Note: the PDK is modified. The flow below ran on ASAP7 with modified .lib files, in which the cells' delays, pin capacitances and power were randomly rescaled. The results are therefore not those of the original ASAP7. The other PDK files (.lef, .gds, wire RC) are unchanged.

===== src/rtl/keyboard_event_queue.sv =====
`default_nettype none
// ============================================================================
// Module      : keyboard_event_queue
// Description : PS/2 byte-stream decoder (make/break/E0/E1 prefixes) with
//               per-key up/down tables, modifier snapshot and a DEPTH-entry
//               fall-through event FIFO with sticky overflow and lost flag.
//               Optional macro KBD_REPEAT_FILTER_EN suppresses typematic
//               repeat makes entirely.
// Revision    : 1.0 - initial release
// ============================================================================
module keyboard_event_queue #(
    parameter int DEPTH = 16,
    parameter int CNT_W = $clog2(DEPTH) + 1
) (
    input  logic             clk,
    input  logic             rst,
    input  logic [7:0]       ps2_data,
    input  logic             ps2_ready,
    output logic             ps2_nextdata_n,
    output logic             evt_valid,
    output logic [15:0]      evt_data,
    input  logic             evt_ready,
    output logic [CNT_W-1:0] evt_count,
    output logic             overflow,
    input  logic             ovf_clear,
    output logic             any_key_down
);

    // Pointer MSB position; the bits below it address the storage array.
    localparam int c_AW = CNT_W - 1;

    typedef enum logic [2:0] {
        S_IDLE = 3'd0,
        S_E0   = 3'd1,
        S_F0   = 3'd2,
        S_E0F0 = 3'd3,
        S_SKIP = 3'd4
    } state_t;

    state_t           r_state;
    state_t           w_state_nxt;
    logic [2:0]       r_skip_cnt;
    logic [2:0]       w_skip_nxt;

    logic             r_nextdata_n;
    logic             w_accept;
    logic             w_key;
    logic             w_ext;
    logic             w_brk;
    logic             w_already;
    logic             w_rpt;
    logic             w_evt;

    logic [255:0]     r_down;
    logic [255:0]     r_down_e0;
    logic             r_caps;
    logic             r_lost_pending;
    logic             r_overflow;

    logic [15:0]      r_mem [DEPTH];
    logic [CNT_W-1:0] r_wr_ptr;
    logic [CNT_W-1:0] r_rd_ptr;
    logic             w_full;
    logic             w_empty;
    logic             w_pop;
    logic             w_push_ok;
    logic             w_drop;
    logic             w_shift;
    logic             w_ctrl;
    logic             w_alt;
    logic [15:0]      w_evt_word;

    // A byte is taken only while the handshake line is idle-high.
    assign w_accept       = ps2_ready & r_nextdata_n;
    assign ps2_nextdata_n = r_nextdata_n;

    // Handshake: one-cycle low pulse on the cycle after each accepted byte.
    always_ff @(posedge clk) begin
        if (rst) begin
            r_nextdata_n <= 1'b1;
        end else begin
            r_nextdata_n <= ~w_accept;
        end
    end

    // Decoder state register and Pause-sequence skip counter.
    always_ff @(posedge clk) begin
        if (rst) begin
            r_state    <= S_IDLE;
            r_skip_cnt <= 3'd0;
        end else begin
            r_state    <= w_state_nxt;
            r_skip_cnt <= w_skip_nxt;
        end
    end

    // Decoder next state and key-event decode for the byte being accepted.
    always_comb begin
        w_state_nxt = r_state;
        w_skip_nxt  = r_skip_cnt;
        w_key       = 1'b0;
        w_ext       = 1'b0;
        w_brk       = 1'b0;
        if (w_accept) begin
            case (r_state)
                S_IDLE: begin
                    case (ps2_data)
                        8'hE0: w_state_nxt = S_E0;
                        8'hF0: w_state_nxt = S_F0;
                        8'hE1: begin
                            w_state_nxt = S_SKIP;
                            w_skip_nxt  = 3'd7;
                        end
                        // Controller/ack/self-test bytes carry no key.
                        8'h00, 8'hAA, 8'hEE, 8'hFA,
                        8'hFC, 8'hFE, 8'hFF: w_state_nxt = S_IDLE;
                        default: w_key = 1'b1;
                    endcase
                end
                S_E0: begin
                    if (ps2_data == 8'hF0) begin
                        w_state_nxt = S_E0F0;
                    end else if (ps2_data == 8'hE0) begin
                        w_state_nxt = S_E0;
                    end else begin
                        w_key       = 1'b1;
                        w_ext       = 1'b1;
                        w_state_nxt = S_IDLE;
                    end
                end
                S_F0: begin
                    w_key       = 1'b1;
                    w_brk       = 1'b1;
                    w_state_nxt = S_IDLE;
                end
                S_E0F0: begin
                    w_key       = 1'b1;
                    w_ext       = 1'b1;
                    w_brk       = 1'b1;
                    w_state_nxt = S_IDLE;
                end
                S_SKIP: begin
                    w_skip_nxt = r_skip_cnt - 3'd1;
                    if (r_skip_cnt == 3'd1) begin
                        w_state_nxt = S_IDLE;
                    end
                end
                default: w_state_nxt = S_IDLE;
            endcase
        end
    end

    assign w_already = w_ext ? r_down_e0[ps2_data] : r_down[ps2_data];
    assign w_rpt     = w_key & ~w_brk & w_already;

`ifdef KBD_REPEAT_FILTER_EN
    assign w_evt = w_key & ~w_rpt;
`else
    assign w_evt = w_key;
`endif

    // Snapshot taken from the tables as they stood before this event.
    assign w_shift = r_down[8'h12] | r_down[8'h59];
    assign w_ctrl  = r_down[8'h14] | r_down_e0[8'h14];
    assign w_alt   = r_down[8'h11] | r_down_e0[8'h11];

    assign w_evt_word = {w_brk, w_ext, w_rpt, r_caps, w_alt, w_ctrl, w_shift,
                         r_lost_pending, ps2_data};

    // Key up/down tables and capslock latch.
    always_ff @(posedge clk) begin
        if (rst) begin
            r_down    <= '0;
            r_down_e0 <= '0;
            r_caps    <= 1'b0;
        end else if (w_evt) begin
            if (w_ext) begin
                r_down_e0[ps2_data] <= ~w_brk;
            end else begin
                r_down[ps2_data] <= ~w_brk;
            end
            if (!w_brk && !w_ext && !w_rpt && ps2_data == 8'h58) begin
                r_caps <= ~r_caps;
            end
        end
    end

    assign any_key_down = (|r_down) | (|r_down_e0);

    // FIFO status; pointers carry an extra wrap bit to tell full from empty.
    assign w_empty   = (r_wr_ptr == r_rd_ptr);
    assign w_full    = (r_wr_ptr[c_AW] != r_rd_ptr[c_AW]) &&
                       (r_wr_ptr[c_AW-1:0] == r_rd_ptr[c_AW-1:0]);
    assign w_pop     = evt_ready & ~w_empty;
    assign w_push_ok = w_evt & (~w_full | w_pop);
    assign w_drop    = w_evt & w_full & ~w_pop;

    // Event storage; contents need no reset since pointers gate visibility.
    always_ff @(posedge clk) begin
        if (w_push_ok) begin
            r_mem[r_wr_ptr[c_AW-1:0]] <= w_evt_word;
        end
    end

    // FIFO pointers, sticky overflow and lost-event marker.
    always_ff @(posedge clk) begin
        if (rst) begin
            r_wr_ptr       <= '0;
            r_rd_ptr       <= '0;
            r_overflow     <= 1'b0;
            r_lost_pending <= 1'b0;
        end else begin
            if (w_push_ok) begin
                r_wr_ptr       <= r_wr_ptr + CNT_W'(1);
                r_lost_pending <= 1'b0;
            end else if (w_drop) begin
                r_lost_pending <= 1'b1;
            end
            if (w_pop) begin
                r_rd_ptr <= r_rd_ptr + CNT_W'(1);
            end
            if (w_drop) begin
                r_overflow <= 1'b1;
            end else if (ovf_clear) begin
                r_overflow <= 1'b0;
            end
        end
    end

    assign evt_valid = ~w_empty;
    assign evt_data  = r_mem[r_rd_ptr[c_AW-1:0]];
    assign evt_count = r_wr_ptr - r_rd_ptr;
    assign overflow  = r_overflow;

endmodule
`default_nettype wire

===== config.mk =====
export PLATFORM = asap7
export DESIGN_NAME = keyboard_event_queue
export DESIGN_NICKNAME = d
export VERILOG_FILES = /design/src/rtl/keyboard_event_queue.sv
export SDC_FILE = /design/constraint.sdc
export NUM_CORES = 2
export LEC_CHECK = 0
export ABC_AREA = 1
export BC_NLDM_LIB_FILES = /design/modified/asap7sc7p5t_AO_RVT_FF_nldm_211120.lib /design/modified/asap7sc7p5t_INVBUF_RVT_FF_nldm_220122.lib /design/modified/asap7sc7p5t_OA_RVT_FF_nldm_211120.lib /design/modified/asap7sc7p5t_SIMPLE_RVT_FF_nldm_211120.lib /design/modified/asap7sc7p5t_SEQ_RVT_FF_nldm_220123.lib
export BUFFER_PORTS_ARGS = -buffer_cell BUFx3_ASAP7_75t_R
export CAP_MARGIN = 20
export CORE_ASPECT_RATIO = 1.4
export CORE_MARGIN = 1
export CORE_UTILIZATION = 40
export CORNER = BC
export CTS_CLUSTER_SIZE = 14
export DETAILED_ROUTE_END_ITERATION = 8
export HOLD_SLACK_MARGIN = 8.0
export PLACE_DENSITY_LB_ADDON = 0.25
export SYNTH_ARGS = -nofsm -noshare
export SYNTH_HDL_FRONTEND = slang
export SYNTH_SLANG_ARGS = --single-unit
export TNS_END_PERCENT = 20

===== constraint.sdc =====
# times in ps, capacitances in fF
create_clock -name clk -period 320 [get_ports clk]
set_input_delay 16 -clock clk [delete_from_list [all_inputs] [get_ports clk]]
set_output_delay 16 -clock clk [all_outputs]
set_load 2 [all_outputs]

===== asap7_excerpts/config.mk =====
# Excerpt of asap7/config.mk
# The design's config.mk overrides what is set with ?=.
export DONT_USE_CELLS          = *x1p*_ASAP7* *xp*_ASAP7*
export DONT_USE_CELLS          += SDF* ICG*
export PLACE_DENSITY ?= 0.60
export MIN_ROUTING_LAYER       ?= M2
export MIN_CLK_ROUTING_LAYER   ?= M4
export MAX_ROUTING_LAYER       ?= M7

===== asap7_excerpts/tech.lef =====
# Excerpt of asap7/lef/asap7_tech_1x_201209.lef
LAYER M2
  TYPE ROUTING ;
  DIRECTION HORIZONTAL ;
  WIDTH 0.018 ;
  PITCH 0.045 0.036 ;
END M2
LAYER M3
  TYPE ROUTING ;
  DIRECTION VERTICAL ;
  PITCH 0.036 ;
  WIDTH 0.018 ;
END M3
LAYER M4
  TYPE ROUTING ;
  DIRECTION HORIZONTAL ;
  PITCH 0.048 ;
  WIDTH 0.024 ;
END M4
LAYER M5
  TYPE ROUTING ;
  DIRECTION VERTICAL ;
  PITCH 0.048 ;
  WIDTH 0.024 ;
END M5
LAYER M6
  TYPE ROUTING ;
  DIRECTION HORIZONTAL ;
  PITCH 0.064 ;
  WIDTH 0.032 ;
END M6
LAYER M7
  TYPE ROUTING ;
  DIRECTION VERTICAL ;
  PITCH 0.064 ;
  WIDTH 0.032 ;
  TYPE ROUTING ;
  DIRECTION VERTICAL ;
END M7
# Excerpt of asap7/lef/asap7sc7p5t_28_R_1x_220121a.lef
SITE asap7sc7p5t
  CLASS CORE ;
  SIZE 0.054 BY 0.270 ;
END asap7sc7p5t

===== asap7_excerpts/setRC.tcl =====
# Excerpt of asap7/setRC.tcl
# kohm/um and fF/um, for estimates until the routed wires are extracted.
set_layer_rc -layer M2 -resistance 4.62311E-02 -capacitance 1.84542E-01
set_layer_rc -layer M3 -resistance 3.63251E-02 -capacitance 1.53955E-01
set_layer_rc -layer M4 -resistance 2.03083E-02 -capacitance 1.89434E-01
set_layer_rc -layer M5 -resistance 1.93005E-02 -capacitance 1.71593E-01
set_layer_rc -layer M6 -resistance 1.18619E-02 -capacitance 1.76146E-01
set_layer_rc -layer M7 -resistance 1.25311E-02 -capacitance 1.47030E-01
set_wire_rc -signal -resistance 3.23151E-02 -capacitance 1.73323E-01
set_wire_rc -clock -resistance 5.13971E-02 -capacitance 1.44549E-01

===== asap7_excerpts/modified/cells.lib =====
/* modified .lib (not the original values) */
/* An excerpt, not the whole library; the values are the modified ones that the flow read. It holds,
   for a selection of cell families, the type with the most total area after synthesis. It also
   covers part of the worst setup path after layout. Delay tables are given for some arcs of that
   path, cut to the rows and columns near its slews and loads. Further tables are examples, with
   their first few index points only. All files have the units and conditions of the first. Other
   cells, attributes and tables are omitted. */
/* /design/modified/asap7sc7p5t_AO_RVT_FF_nldm_211120.lib (modified) */
library (asap7sc7p5t_AO_RVT_FF_nldm_211120) {
  delay_model : table_lookup;
  capacitive_load_unit (1,ff);
  leakage_power_unit : "1pW";
  time_unit : "1ps";
  voltage_unit : "1V";
  nom_voltage : 0.77;
  lu_table_template (delay_template_7x7_x1) {
    variable_1 : input_net_transition;
    variable_2 : total_output_net_capacitance;
  }
  power_lut_template (power_template_7x7_x1) {
    variable_1 : input_transition_time;
    variable_2 : total_output_net_capacitance;
  }
  cell (AOI21x1_ASAP7_75t_R) {
    area : 0.11664;
    leakage_power () {
      value : 103.415;
    }
    pin (Y) {
      direction : output;
      function : "(!A1 * !B) + (!A2 * !B)";
      timing () {
        related_pin : "A1";
        timing_sense : negative_unate;
        timing_type : combinational;
        cell_rise (delay_template_7x7_x1) {
          index_1 ("5, 10");
          index_2 ("0.36, 0.72");
          values ( \
            "6.744, 7.91494", \
            "7.80644, 9.10816" \
          );
        }
      }
      internal_power () {
        related_pin : "B";
        when : "(!A1 * !A2)";
        rise_power (power_template_7x7_x1) {
          index_1 ("5, 10");
          index_2 ("0.36, 0.72");
          values ( \
            "0.347536, 0.352653", \
            "0.341687, 0.344526" \
          );
        }
      }
    }
    pin (A1) {
      direction : input;
      capacitance : 1.25219;
      rise_capacitance : 1.23551;
      fall_capacitance : 1.25219;
    }
    pin (A2) {
      direction : input;
      capacitance : 1.10067;
      rise_capacitance : 1.09973;
      fall_capacitance : 1.10067;
    }
    pin (B) {
      direction : input;
      capacitance : 1.25404;
      rise_capacitance : 1.25404;
      fall_capacitance : 1.25152;
    }
  }
}
/* /design/modified/asap7sc7p5t_INVBUF_RVT_FF_nldm_220122.lib (modified) */
library (asap7sc7p5t_INVBUF_RVT_FF_nldm_211120) {
  lu_table_template (delay_template_7x7_x1) {
    variable_1 : input_net_transition;
    variable_2 : total_output_net_capacitance;
  }
  cell (BUFx2_ASAP7_75t_R) {
    area : 0.0729;
    leakage_power () {
      value : 162.65;
    }
    pin (Y) {
      direction : output;
      function : "A";
    }
    pin (A) {
      direction : input;
      capacitance : 0.432782;
      rise_capacitance : 0.432782;
      fall_capacitance : 0.43253;
    }
  }
  cell (BUFx3_ASAP7_75t_R) {
    area : 0.08748;
    pin (Y) {
      direction : output;
      function : "A";
      timing () {
        related_pin : "A";
        timing_sense : positive_unate;
        timing_type : combinational;
        cell_fall (delay_template_7x7_x1) {
          index_1 ("20, 40");
          index_2 ("1.44, 2.88, 5.76");
          values ( \
            "19.2358, 21.0687, 24.1634", \
            "24.4609, 26.4406, 29.6726" \
          );
        }
      }
    }
    pin (A) {
      direction : input;
      capacitance : 0.520135;
      rise_capacitance : 0.520025;
      fall_capacitance : 0.520135;
    }
  }
  cell (INVx1_ASAP7_75t_R) {
    area : 0.04374;
    leakage_power () {
      value : 64.2539;
    }
    pin (Y) {
      direction : output;
      function : "!A";
      timing () {
        related_pin : "A";
        timing_sense : negative_unate;
        timing_type : combinational;
        cell_fall (delay_template_7x7_x1) {
          index_1 ("20, 40");
          index_2 ("1.44, 2.88");
          values ( \
            "15.1387, 21.3948", \
            "19.3949, 27.8545" \
          );
        }
      }
    }
    pin (A) {
      direction : input;
      capacitance : 0.540136;
      rise_capacitance : 0.540106;
      fall_capacitance : 0.540136;
    }
  }
}
/* /design/modified/asap7sc7p5t_OA_RVT_FF_nldm_211120.lib (modified) */
library (asap7sc7p5t_OA_RVT_FF_nldm_211120) {
  lu_table_template (delay_template_7x7_x1) {
    variable_1 : input_net_transition;
    variable_2 : total_output_net_capacitance;
  }
  cell (OAI21x1_ASAP7_75t_R) {
    area : 0.11664;
    leakage_power () {
      value : 236.262;
    }
    pin (Y) {
      direction : output;
      function : "(!A1 * !A2) + (!B)";
      timing () {
        related_pin : "A1";
        timing_sense : negative_unate;
        timing_type : combinational;
        cell_rise (delay_template_7x7_x1) {
          index_1 ("5, 10, 20");
          index_2 ("0.72, 1.44");
          values ( \
            "9.98757, 12.4975", \
            "11.9597, 14.4302", \
            "15.2509, 18.3066" \
          );
        }
      }
    }
    pin (A1) {
      direction : input;
      capacitance : 1.2516;
      rise_capacitance : 1.2516;
      fall_capacitance : 1.23717;
    }
    pin (A2) {
      direction : input;
      capacitance : 1.08971;
      rise_capacitance : 1.08839;
      fall_capacitance : 1.08971;
    }
    pin (B) {
      direction : input;
      capacitance : 1.39268;
      rise_capacitance : 1.39205;
      fall_capacitance : 1.39268;
    }
  }
}
/* /design/modified/asap7sc7p5t_SIMPLE_RVT_FF_nldm_211120.lib (modified) */
library (asap7sc7p5t_SIMPLE_RVT_FF_nldm_250407) {
  lu_table_template (delay_template_7x7) {
    variable_1 : input_net_transition;
    variable_2 : total_output_net_capacitance;
  }
  power_lut_template (power_template_7x7) {
    variable_1 : input_transition_time;
    variable_2 : total_output_net_capacitance;
  }
  cell (AND3x1_ASAP7_75t_R) {
    area : 0.08748;
    cell_leakage_power : 145.73;
    leakage_power () {
      value : 145.73;
    }
    pin (Y) {
      direction : output;
      function : "(A * B * C)";
      timing () {
        related_pin : "A";
        timing_sense : positive_unate;
        timing_type : combinational;
        cell_rise (delay_template_7x7) {
          index_1 ("5, 10");
          index_2 ("0.72, 1.44");
          values ( \
            "31.1067, 36.1624", \
            "33.5866, 38.6141" \
          );
        }
      }
    }
    pin (A) {
      direction : input;
      capacitance : 0.633722;
      rise_capacitance : 0.632849;
      fall_capacitance : 0.633722;
    }
    pin (B) {
      direction : input;
      capacitance : 0.594074;
      rise_capacitance : 0.594074;
      fall_capacitance : 0.583238;
    }
    pin (C) {
      direction : input;
      capacitance : 0.626054;
      rise_capacitance : 0.626054;
      fall_capacitance : 0.614474;
    }
  }
  cell (FAx1_ASAP7_75t_R) {
    area : 0.20412;
    cell_leakage_power : 334.489;
    leakage_power () {
      value : 334.489;
    }
    pin (CON) {
      direction : output;
      function : "(!A * !B) + (!A * !CI) + (!B * !CI)";
      timing () {
        related_pin : "A";
        timing_sense : negative_unate;
        timing_type : combinational;
        cell_rise (delay_template_7x7) {
          index_1 ("5, 10");
          index_2 ("0.72, 1.44, 2.88");
          values ( \
            "17.979, 22.8173, 32.3875", \
            "19.7125, 24.567, 34.1656" \
          );
        }
      }
    }
    pin (SN) {
      direction : output;
      function : "(A * B * !CI) + (A * !B * CI) + (!A * B * CI) + (!A * !B * !CI)";
    }
    pin (A) {
      direction : input;
      capacitance : 1.65506;
      rise_capacitance : 1.65506;
      fall_capacitance : 1.65353;
    }
    pin (B) {
      direction : input;
      capacitance : 1.816;
      rise_capacitance : 1.81336;
      fall_capacitance : 1.816;
    }
    pin (CI) {
      direction : input;
      capacitance : 1.33754;
      rise_capacitance : 1.33572;
      fall_capacitance : 1.33754;
    }
  }
  cell (NAND2x1_ASAP7_75t_R) {
    area : 0.08748;
    cell_leakage_power : 171.604;
    leakage_power () {
      value : 171.604;
    }
    pin (Y) {
      direction : output;
      function : "(!A) + (!B)";
      timing () {
        related_pin : "A";
        timing_sense : negative_unate;
        timing_type : combinational;
        cell_rise (delay_template_7x7) {
          index_1 ("5, 10, 20");
          index_2 ("0.72, 1.44, 2.88");
          values ( \
            "9.38348, 11.8062, 16.5157", \
            "11.3667, 13.8039, 18.5454", \
            "14.8761, 17.776, 22.7044" \
          );
        }
      }
      internal_power () {
        related_pin : "B";
        rise_power (power_template_7x7) {
          index_1 ("5, 10");
          index_2 ("0.72, 1.44");
          values ( \
            "0.33669, 0.368111", \
            "0.307081, 0.334342" \
          );
        }
      }
    }
    pin (A) {
      direction : input;
      capacitance : 0.841604;
      rise_capacitance : 0.841604;
      fall_capacitance : 0.815342;
    }
    pin (B) {
      direction : input;
      capacitance : 0.842829;
      rise_capacitance : 0.841573;
      fall_capacitance : 0.842829;
    }
  }
  cell (NOR2x1_ASAP7_75t_R) {
    area : 0.08748;
    cell_leakage_power : 103.214;
    leakage_power () {
      value : 103.214;
    }
    pin (Y) {
      direction : output;
      function : "(!A * !B)";
      timing () {
        related_pin : "A";
        timing_sense : negative_unate;
        timing_type : combinational;
        cell_rise (delay_template_7x7) {
          index_1 ("5, 10, 20");
          index_2 ("0.72, 1.44");
          values ( \
            "11.2577, 14.392", \
            "13.2798, 16.5141", \
            "15.8849, 19.7412" \
          );
        }
      }
    }
    pin (A) {
      direction : input;
      capacitance : 1.1657;
      rise_capacitance : 1.12644;
      fall_capacitance : 1.1657;
    }
    pin (B) {
      direction : input;
      capacitance : 1.18148;
      rise_capacitance : 1.18148;
      fall_capacitance : 1.17939;
    }
  }
  cell (OR4x1_ASAP7_75t_R) {
    area : 0.10206;
    cell_leakage_power : 91.5087;
    leakage_power () {
      value : 91.5087;
    }
    pin (Y) {
      direction : output;
      function : "(A) + (B) + (C) + (D)";
      timing () {
        related_pin : "A";
        timing_sense : positive_unate;
        timing_type : combinational;
        cell_fall (delay_template_7x7) {
          index_1 ("20, 40, 80");
          index_2 ("0.72, 1.44");
          values ( \
            "27.7446, 30.8673", \
            "33.061, 36.2937", \
            "41.0446, 44.2516" \
          );
        }
      }
      timing () {
        related_pin : "B";
        timing_sense : positive_unate;
        timing_type : combinational;
        cell_fall (delay_template_7x7) {
          index_1 ("10, 20, 40");
          index_2 ("1.44, 2.88, 5.76");
          values ( \
            "30.0418, 35.1659, 43.7987", \
            "32.367, 37.4935, 46.135", \
            "36.685, 41.8891, 50.6476" \
          );
        }
      }
      timing () {
        related_pin : "C";
        timing_sense : positive_unate;
        timing_type : combinational;
        cell_fall (delay_template_7x7) {
          index_1 ("10, 20, 40");
          index_2 ("1.44, 2.88");
          values ( \
            "31.3631, 36.4967", \
            "33.2852, 38.4191", \
            "36.6462, 41.8444" \
          );
        }
      }
    }
    pin (A) {
      direction : input;
      capacitance : 0.578098;
      rise_capacitance : 0.578098;
      fall_capacitance : 0.576734;
    }
    pin (B) {
      direction : input;
      capacitance : 0.540008;
      rise_capacitance : 0.529887;
      fall_capacitance : 0.540008;
    }
    pin (C) {
      direction : input;
      capacitance : 0.538854;
      rise_capacitance : 0.527706;
      fall_capacitance : 0.538854;
    }
    pin (D) {
      direction : input;
      capacitance : 0.55479;
      rise_capacitance : 0.54267;
      fall_capacitance : 0.55479;
    }
  }
  cell (OR5x1_ASAP7_75t_R) {
    area : 0.11664;
    pin (Y) {
      direction : output;
      function : "(A) + (B) + (C) + (D) + (E)";
      timing () {
        related_pin : "B";
        timing_sense : positive_unate;
        timing_type : combinational;
        cell_fall (delay_template_7x7) {
          index_1 ("5, 10, 20");
          index_2 ("0.72, 1.44");
          values ( \
            "30.1047, 33.5701", \
            "31.1472, 34.6028", \
            "33.4037, 36.8623" \
          );
        }
      }
    }
    pin (A) {
      direction : input;
      capacitance : 0.499259;
      rise_capacitance : 0.499259;
      fall_capacitance : 0.497584;
    }
    pin (B) {
      direction : input;
      capacitance : 0.459781;
      rise_capacitance : 0.449754;
      fall_capacitance : 0.459781;
    }
    pin (C) {
      direction : input;
      capacitance : 0.458017;
      rise_capacitance : 0.447504;
      fall_capacitance : 0.458017;
    }
    pin (D) {
      direction : input;
      capacitance : 0.458374;
      rise_capacitance : 0.447044;
      fall_capacitance : 0.458374;
    }
    pin (E) {
      direction : input;
      capacitance : 0.494251;
      rise_capacitance : 0.4822;
      fall_capacitance : 0.494251;
    }
  }
  cell (XNOR2x2_ASAP7_75t_R) {
    area : 0.16038;
    cell_leakage_power : 436.853;
    leakage_power () {
      value : 436.853;
    }
    pin (Y) {
      direction : output;
      function : "(A * B) + (!A * !B)";
      timing () {
        related_pin : "A";
        timing_sense : non_unate;
        timing_type : combinational;
        cell_rise (delay_template_7x7) {
          index_1 ("5, 10");
          index_2 ("1.44, 2.88, 5.76");
          values ( \
            "32.3471, 35.8842, 42.2347", \
            "34.1495, 37.6951, 44.0391" \
          );
        }
      }
    }
    pin (A) {
      direction : input;
      capacitance : 0.974016;
      rise_capacitance : 0.968247;
      fall_capacitance : 0.974016;
    }
    pin (B) {
      direction : input;
      capacitance : 0.912906;
      rise_capacitance : 0.912906;
      fall_capacitance : 0.826395;
    }
  }
}
/* /design/modified/asap7sc7p5t_SEQ_RVT_FF_nldm_220123.lib (modified) */
library (asap7sc7p5t_SEQ_RVT_FF_nldm_220123) {
  lu_table_template (delay_template_7x7) {
    variable_1 : input_net_transition;
    variable_2 : total_output_net_capacitance;
  }
  power_lut_template (passive_power_template_7x1) {
    variable_1 : input_transition_time;
  }
  cell (DFFHQNx1_ASAP7_75t_R) {
    area : 0.2916;
    leakage_power () {
      value : 248.652;
    }
    pin (QN) {
      direction : output;
      function : "IQN";
      timing () {
        related_pin : "CLK";
        timing_sense : non_unate;
        timing_type : rising_edge;
        cell_rise (delay_template_7x7) {
          index_1 ("5, 10, 20");
          index_2 ("0.72, 1.44, 2.88");
          values ( \
            "43.2063, 47.4703, 54.4421", \
            "45.2196, 49.4327, 56.4124", \
            "48.5014, 52.768, 59.7385" \
          );
        }
      }
    }
    pin (CLK) {
      direction : input;
      capacitance : 0.391508;
      rise_capacitance : 0.388087;
      fall_capacitance : 0.391508;
      internal_power () {
        when : "(!D * !QN)";
        fall_power (passive_power_template_7x1) {
          index_1 ("5, 10");
          values ( \
            "0.729938, 0.724046" \
          );
        }
      }
    }
    pin (D) {
      direction : input;
      capacitance : 0.466012;
      rise_capacitance : 0.466012;
      fall_capacitance : 0.464442;
    }
    ff (IQN,IQNN) {
      clocked_on : "CLK";
      next_state : "!D";
    }
  }
}

# results with the modified .lib
# Word-level counts from Yosys, hierarchy flattened

Memories as Yosys holds them, arrays and structs flattened. A register that Yosys moved wholly into a read port is not among the register bits.
Index checks and enable logic that the tools add are counted.

Add/sub/neg operators: 4
$lt $le $gt $ge: 2
Equal/unequal tests: 21
Multiplexer cells: 31
Bitwise gates (word level): 19
Reduce and logical (&&, ||, !) cells: 23

Operators by type and width:

| operator                                             | number |
|---|---|
| bitwise mux 256 bit                                  | 2 |
| OR reduction 256 bit                                 | 2 |
| == test 8 bit (second input constant)                | 9 |
| binary-select mux 1 bit (select 8 bit)               | 2 |
| 2-to-1 mux 1 bit                                     | 16 |
| one-hot mux 3 bit (4 select lines)                   | 1 |
| adder 5 x 1 -> 5 bit (second input constant)         | 2 |
| OR reduction 10 bit                                  | 1 |
| < comparator 8 x 9 -> 1 bit (second input constant)  | 1 |
| one-hot mux 3 bit (3 select lines)                   | 1 |
| demux 1 bit (select 8 bit)                           | 1 |
| == test 8 x 7 -> 1 bit (second input constant)       | 1 |
| >= comparator 8 x 1 -> 1 bit (second input constant) | 1 |
| zero test 8 bit                                      | 1 |
| 2-to-1 mux 4 bit                                     | 2 |
| AND 1 bit                                            | 7 |
| inverter 1 bit                                       | 7 |
| OR reduction 7 bit                                   | 1 |
| == test 3 x 1 -> 1 bit (second input constant)       | 2 |
| == test 3 x 2 -> 1 bit (second input constant)       | 2 |
| 2-to-1 mux 3 bit                                     | 2 |
| one-hot mux 3 bit (2 select lines)                   | 1 |
| AND reduction 2 bit                                  | 3 |
| AND reduction 3 bit                                  | 2 |
| other kinds (18)                                     | 30 |

Flip-flop bits (word level): 532
Bits in writable memories: 256
Input port bits: 13
Output and inout bits: 25
Word-level logic and storage cells: 111
Memories: 1

Memory list:

| name  | words | bits a word | rd ports | clocked after memory_dff | wr ports | line | text |
|---|---|---|---|---|---|---|---|
| r_mem | 16    | 16          | 1        | 1                        | 1        | 60   | `logic [15:0] r_mem [DEPTH];` |

# Logic depth before layout (Yosys ltp)

Depth after elaboration: 11
Mapped depth: 17
Mapped depth without buffers: 16

# Worst setup path before layout

No wires, ideal clock.

Kind: input -> register
Start point: input ps2_data[1]
End point: memory r_mem[1][13]
Setup time: 19.5 ps
Arrival time: 344.4 ps
Data required time: 300.5 ps
Setup slack: -43.9 ps
Cell stages on the path: 16
Path buffers: 5
Cell sequence: BUFx3 INVx1 BUFx2 BUFx2 BUFx2 AOI21x1 OAI21x1 NAND2x1 OAI21x1 NAND2x1 OAI21x1 NAND2x1 OAI21x1 AOI21x1 BUFx2 OA21x2

Longest elaborated chain between the ends: 8
Elaborated cells between the ends (all ways): 28
Those cells by class: eq/ne (9); mux (14); bitwise (3); reduce/logical (2)

RTL lines:

| element                                                                  | line     | text |
|---|---|---|
| start: declaration                                                       | 17       | `input logic [7:0] ps2_data,` |
| == test 8 bit, or another cell as far along                              | 107, 121 |  |
| OR reduction 10 bit (no line) / 2-to-1 mux 1 bit (equally long branches) | -        |  |
| 2-to-1 mux 1 bit (on tied branches)                                      | 107, 121 |  |
| one-hot mux 1 bit (3 select lines)                                       | 105      | `case (r_state)` |
| 2-to-1 mux 1 bit                                                         | 104      | `if (w_accept) begin` |
| AND 1 bit                                                                | 195      | `assign w_push_ok = w_evt & (~w_full \| w_pop);` |
| 2-to-1 mux 1 bit                                                         | 200      | `if (w_push_ok) begin` |
| 2-to-1 mux 1 bit (implied by the code)                                   | 201      | `r_mem[r_wr_ptr[c_AW-1:0]] <= w_evt_word;` |
| end: declaration                                                         | 60       |  |

Several ways; a longest one is shown, not always the timed one. The select of a mux whose other input is x is not followed.

# Worst setup path after layout

Start point: register r_down_e0[227]
End point: output any_key_down

Longest elaborated chain between the ends: 2

RTL lines:

| element                          | line | text |
|---|---|---|
| start: declaration               | 55   | `logic [255:0] r_down_e0;` |
| start signal: indexed assignment | 178  | `r_down_e0[ps2_data] <= ~w_brk;` |
| OR reduction 256 bit             | 188  | `assign any_key_down = (\|r_down) \| (\|r_down_e0);` |
| bitwise OR 1 bit                 | 188  |  |
| end: declaration                 | 26   | `output logic any_key_down` |

No other way between the ends.

# Use of the excerpt's cells after synthesis

Cells by type:

| library cell                  | number | total area (um^2) |
|---|---|---|
| DFFHQNx1                      | 792    | 230.947 |
| NAND2x1                       | 1914   | 167.437 |
| AOI21x1                       | 527    | 61.469 |
| OAI21x1                       | 404    | 47.123 |
| INVx1                         | 638    | 27.906 |
| BUFx2                         | 354    | 25.807 |
| AND3x1                        | 133    | 11.635 |
| NOR2x1                        | 129    | 11.285 |
| OR4x1                         | 103    | 10.512 |
| OR5x1                         | 65     | 7.582 |
| BUFx3                         | 40     | 3.499 |
| XNOR2x2                       | 4      | 0.642 |
| FAx1                          | 2      | 0.408 |
| types not in the excerpt (25) | 990    | 101.418 |
| all cells                     | 6095   | 707.669 |

# Slew, load and delay along the final worst setup path

Loads are pin plus wire capacitance. Wire resistance can move a delay away from a plain table lookup.

Kind: register -> output
Clock arrival at the launching flip-flop: 77.2 ps

Arcs:

| library cell | pins      | edge in and out | wire delay to the input (ps) | slew at the input (ps) | fanout | load capacitance (fF) | arc delay (ps) | output arrival (ps) |
|---|---|---|---|---|---|---|---|---|
| DFFHQNx1     | CLK -> QN | rise -> rise    | 0.0                          | 12.1                   | 2      | 1.74                  | 51.5           | 128.7 |
| INVx1        | A -> Y    | rise -> fall    | 0.2                          | 24.6                   | 2      | 1.97                  | 18.5           | 147.4 |
| OR4x1        | A -> Y    | fall -> fall    | 0.2                          | 23.7                   | 1      | 0.79                  | 29.0           | 176.6 |
| OR5x1        | B -> Y    | fall -> fall    | 0.1                          | 11.1                   | 1      | 1.22                  | 33.7           | 210.4 |
| OR4x1        | B -> Y    | fall -> fall    | 0.2                          | 15.3                   | 1      | 3.72                  | 38.3           | 248.9 |
| OR4x1        | C -> Y    | fall -> fall    | 1.5                          | 29.1                   | 1      | 2.65                  | 38.8           | 289.2 |
| OR4x1        | B -> Y    | fall -> fall    | 0.7                          | 22.6                   | 1      | 2.25                  | 35.6           | 325.6 |
| BUFx3        | A -> Y    | fall -> fall    | 0.7                          | 20.1                   | 1      | 2.23                  | 20.2           | 346.4 |

Arrival time: 346.6 ps
Data required time: 304.0 ps
Setup slack: -42.6 ps

# results with the modified .lib
==> impl_table.tex <==
\begin{tabular}{lr}
\hline
Metric & Value \\
\hline
\multicolumn{2}{l}{\textbf{Status}} \\
\quad Result of the run & finished, violations left \\
\quad Violations in the final reports & setup timing \\
\multicolumn{2}{l}{\textbf{Clocking}} \\
\quad Skew-Pair Late Insertion Delay & 82 ps \\
\quad H-tree depth & 3 \\
\quad Clock Root Buffer & BUFx16f \\
\quad \# clock sinks & 792 \\
\quad TritonCTS Buffers & 66 \\
\quad TritonCTS clock tree & built \\
\quad Worst-path clk slew & 12 ps \\
\quad Maximum count of clock buffers along a single path & 3 \\
\multicolumn{2}{l}{\textbf{Critical path}} \\
\quad Depth of the most critical reg-to-reg path & 15 \\
\quad Worst flop-to-flop path endpoint & r\_mem[10][1] \\
\quad Kind of start point of the critical path & register \\
\quad Data required time at the worst endpoint & 304 ps \\
\quad Path type of the worst setup path & register to output pin \\
\quad Arrival time of data at the critical path endpoint & 347 ps \\
\quad Worst R2R Start & r\_rd\_ptr[0] \\
\quad Type of element capturing the critical path & output pin \\
\quad Slack of the worst reg-to-reg path & -25 ps \\
\quad Maximum fanout count along the critical path & 2 \\
\multicolumn{2}{l}{\textbf{STA}} \\
\quad Unrepaired setup endpoints after global routing & yes \\
\quad Worst hold slack & 20.8 ps \\
\quad Relative slew slack & 36.8\% \\
\quad Maximum operating frequency & 2760 MHz \\
\quad Final setup violating endpoints & 533 \\
\quad Slack of the critical path & -42.6 ps \\
\quad Fin crit share & 113\% \\
\quad Clk\_skew & 9.26 ps \\
\quad Final-report max-slew violation count & 0 \\
\quad Slew at the pin closest to its max-slew limit & 202 ps \\
\quad Final hold violation count & 0 \\
\quad Final critical delay including setup and external delays & 363 ps \\
\multicolumn{2}{l}{\textbf{Detailed routing}} \\
\quad Routed vias & 54,100 \\
\quad Average vias per placed instance & 7.59 \\
\quad Final routed wire length divided by cell count & 2.76 um \\
\quad Total wirelength of the detailed-routed design & 19,700 um \\
\quad Iteration-0 DRC Markers & 881 \\
\quad M3 WL & 11,100 um \\
\quad Amount of wire on M4 after detailed routing & 1360 um \\
\quad Final ANT Viol Nets & 0 \\
\quad Detailed Routing Iterations Pass 1 & 4 \\
\quad DRC violations left & 0 \\
\quad Routed length on M2 & 6630 um \\
\multicolumn{2}{l}{\textbf{Finish}} \\
\quad Total number of nets in the final design & 6,668 \\
\quad Final non-filler cell total & 7,127 \\
\quad Syn-to-layout area delta & 17.2\% \\
\quad Antenna cell count & 0 \\
\quad Fraction of final layout cells sized beyond drive strength 1 & 25.8\% \\
\quad Post-layout utilization of the core & 47.1\% \\
\multicolumn{2}{l}{\textbf{Min path}} \\
\quad WHS Path Cells & 5 \\
\quad Hold path startpoint & ps2\_data[4] \\
\quad Hold path endpoint & r\_mem[1][4] \\
\quad Hold Path Class & input port to register \\
\multicolumn{2}{l}{\textbf{Power}} \\
\quad Net switching fraction of the power & 21.8\% \\
\quad Fraction of power consumed by the clock network & 41.5\% \\
\quad Psw & 2300 uW \\
\quad Relative contribution of sequential cells to total power & 39.6\% \\
\quad Internal power consumption & 8290 uW \\
\quad Sum of internal, switching and leakage power & 10,600 uW \\
\quad Pleak & 1.20 uW \\
\quad IR Drop Worst-Case VDD & 7360 uV \\
\quad Combinational fraction of design power & 18.9\% \\
\quad PwrDens & 12,800 mW/mm2 \\
\multicolumn{2}{l}{\textbf{Synthesis}} \\
\quad Share of the yosys chip area belonging to registers & 32.6\% \\
\quad Count of different cell masters after synthesis & 38 \\
\quad Area of the mapped netlist & 708 um2 \\
\quad Most repeated cell in the gate-level netlist after synthesis & NAND2x1 \\
\quad Most used DFF post-synth & DFFHQNx1 \\
\quad Mapped Nets & 6,110 \\
\quad Library cell occupying the most area in the post-synthesis netlist & DFFHQNx1 \\
\quad Fraction of synthesis flops using an asynchronous set or reset pin & 0\% \\
\quad Synth cell count leaders & NAND2x1, DFFHQNx1, INVx1 \\
\quad Synth Area per Inst & 0.116 um2 \\
\quad Flop and latch count out of synthesis & 792 \\
\quad Yosys top cell area share & 32.6\% \\
\quad Top cells by area in the synthesized netlist & DFFHQNx1, NAND2x1, AOI21x1, OAI21x1, AO21x1 \\
\quad Number of synthesis warnings & 1 \\
\quad Syn Inst Count & 6,095 \\
\multicolumn{2}{l}{\textbf{Floorplan}} \\
\quad I/O pins & 38 \\
\quad Area of the core region & 0.00176 mm2 \\
\quad Chip width & 37.5 um \\
\quad Initial core utilization & 40.2\% \\
\quad Die height & 51.8 um \\
\quad Full die area & 0.00194 mm2 \\
\quad Total number of placement rows & 184 \\
\multicolumn{2}{l}{\textbf{Placed design}} \\
\quad Routability congestion estimate from global placement & 0.595 \\
\quad Placed insts & 6,851 \\
\quad PortBufs & 37 \\
\quad Detailed placement HPWL & 13,500 um \\
\multicolumn{2}{l}{\textbf{GRT}} \\
\quad Congestion Overflow GR & 0 \\
\quad Via count of the first global-routing pass & 49,100 \\
\quad Largest net degree at the start of global routing & 58 \\
\quad All-Layer GR Usage & 11.9\% \\
\quad First-pass GRT wire length & 28,600 um \\
\multicolumn{2}{l}{\textbf{Flow run}} \\
\quad Reported max-cap violation count & 0 \\
\hline
\end{tabular}
-- sequential cells by signal, indices dropped and copies added, names as in the netlist, named ones only --
register / flops
r_down_e0: 256
ps2_nextdata_n: 1
r_skip_cnt: 3
r_wr_ptr: 5
overflow: 1
r_rd_ptr: 5
r_down: 256
r_caps: 1
r_state: 3
r_mem: 256
r_lost_pending: 1
-- final cells by class --
class	instances	area (um2)
fill	9097	933
multi-input combinational	4186	419
sequential	792	231
timing repair buffer	943	104
inverter	662	31.7
clock buffer	74	28.8
tap	461	13.4
clock inverter	7	2.26
timing repair inverter	2	0.219
-- layer usage --
layer  track usage [%]  share of wire (%)
M7                   0                  0
M5                2.65                2.9
M2                24.5                 34
M4                1.42                6.9
M6                   0                  0
M3                28.2                 57
-- logic make-up after synthesis --
| logic type | share of synthesized area (%) |
|---|---|
| xor gates and xnor gates | 0.181 |
| adders and majority gates | 0.0577 |
| AOI/OAI and AO/OA | 27.2 |
| buffers and inverters | 9.38 |
| and+or+nand+nor | 30.6 |
| DFF | 32.6 |
-- worst max-delay path: stages, from the launching register on --
cell and delay (ps):
DFFHQNx1 52, INVx1 19, OR4x1 29, OR5x1 34, OR4x1 38, OR4x1 39
OR4x1 36, BUFx3 20
-- worst max path at each step --
| stage | slack, ps | to | startpoint | depth (start not counted) |
|---|---|---|---|---|
| final | -43 | any_key_down | r_down_e0[227] | 7 |
| after global routing | -56 | any_key_down | r_down_e0[206] | 7 |
| after CTS | -58 | any_key_down | r_down[233] | 7 |
| after detailed placement | -51 | r_mem[3][13] | ps2_data[5] | 15 |
| after global placement | -51 | r_mem[3][13] | ps2_data[5] | 15 |
| after floorplan | -36 | r_mem[12][13] | ps2_data[4] | 17 |
-- power by group through the flow --
stage	sequential [uW]	combinational (uW)	clock [uW]
global placement	4300	1720	0
global route	4200	2060	4540
floorplan	4290	1350	0
detailed placement	4300	1730	0
finish	4190	2000	4400
CTS	4190	1910	4420
-- cells in the final DEF (no fill, tap or decap), drive strengths merged, types with 6 or more instances in the layout --
| master | n |
|---|---|
| OR4 | 103 |
| AO21 | 427 |
| OR5 | 65 |
| AOI21 | 527 |
| OA211 | 258 |
| NOR2 | 137 |
| OA21 | 119 |
| CKINVDC | 6 |
| AND3 | 133 |
| DFFHQN | 792 |
| AND2 | 32 |
| NAND2 | 1932 |
| AO22 | 13 |
| BUF | 1017 |
| AO221 | 14 |
| OAI21 | 404 |
| INV | 665 |
-- stage by stage --
step / setup slack [ps] / instance area (um2) / TNS [ps]
after floorplan: -36.5 / 716 / -17872
after global placement: -50.7 / 765 / -22358
after detailed placement: -51.4 / 765 / -25123
after CTS: -57.8 / 814 / -2058
after global routing: -55.7 / 830 / -10128
final: -42.6 / 830 / -4732
-- what timing repair did --
action / CTS / global route
hold endpoints to repair: 107 / 0
endpoints found under the setup margin: 276 / 735
cloned: 20 / 17
pin swaps: 87 / 105
gates resized for setup: 180 / 191
setup buffers: 71 / 68
hold buffers: 23 / 0
(Power assumes the default switching activity.)
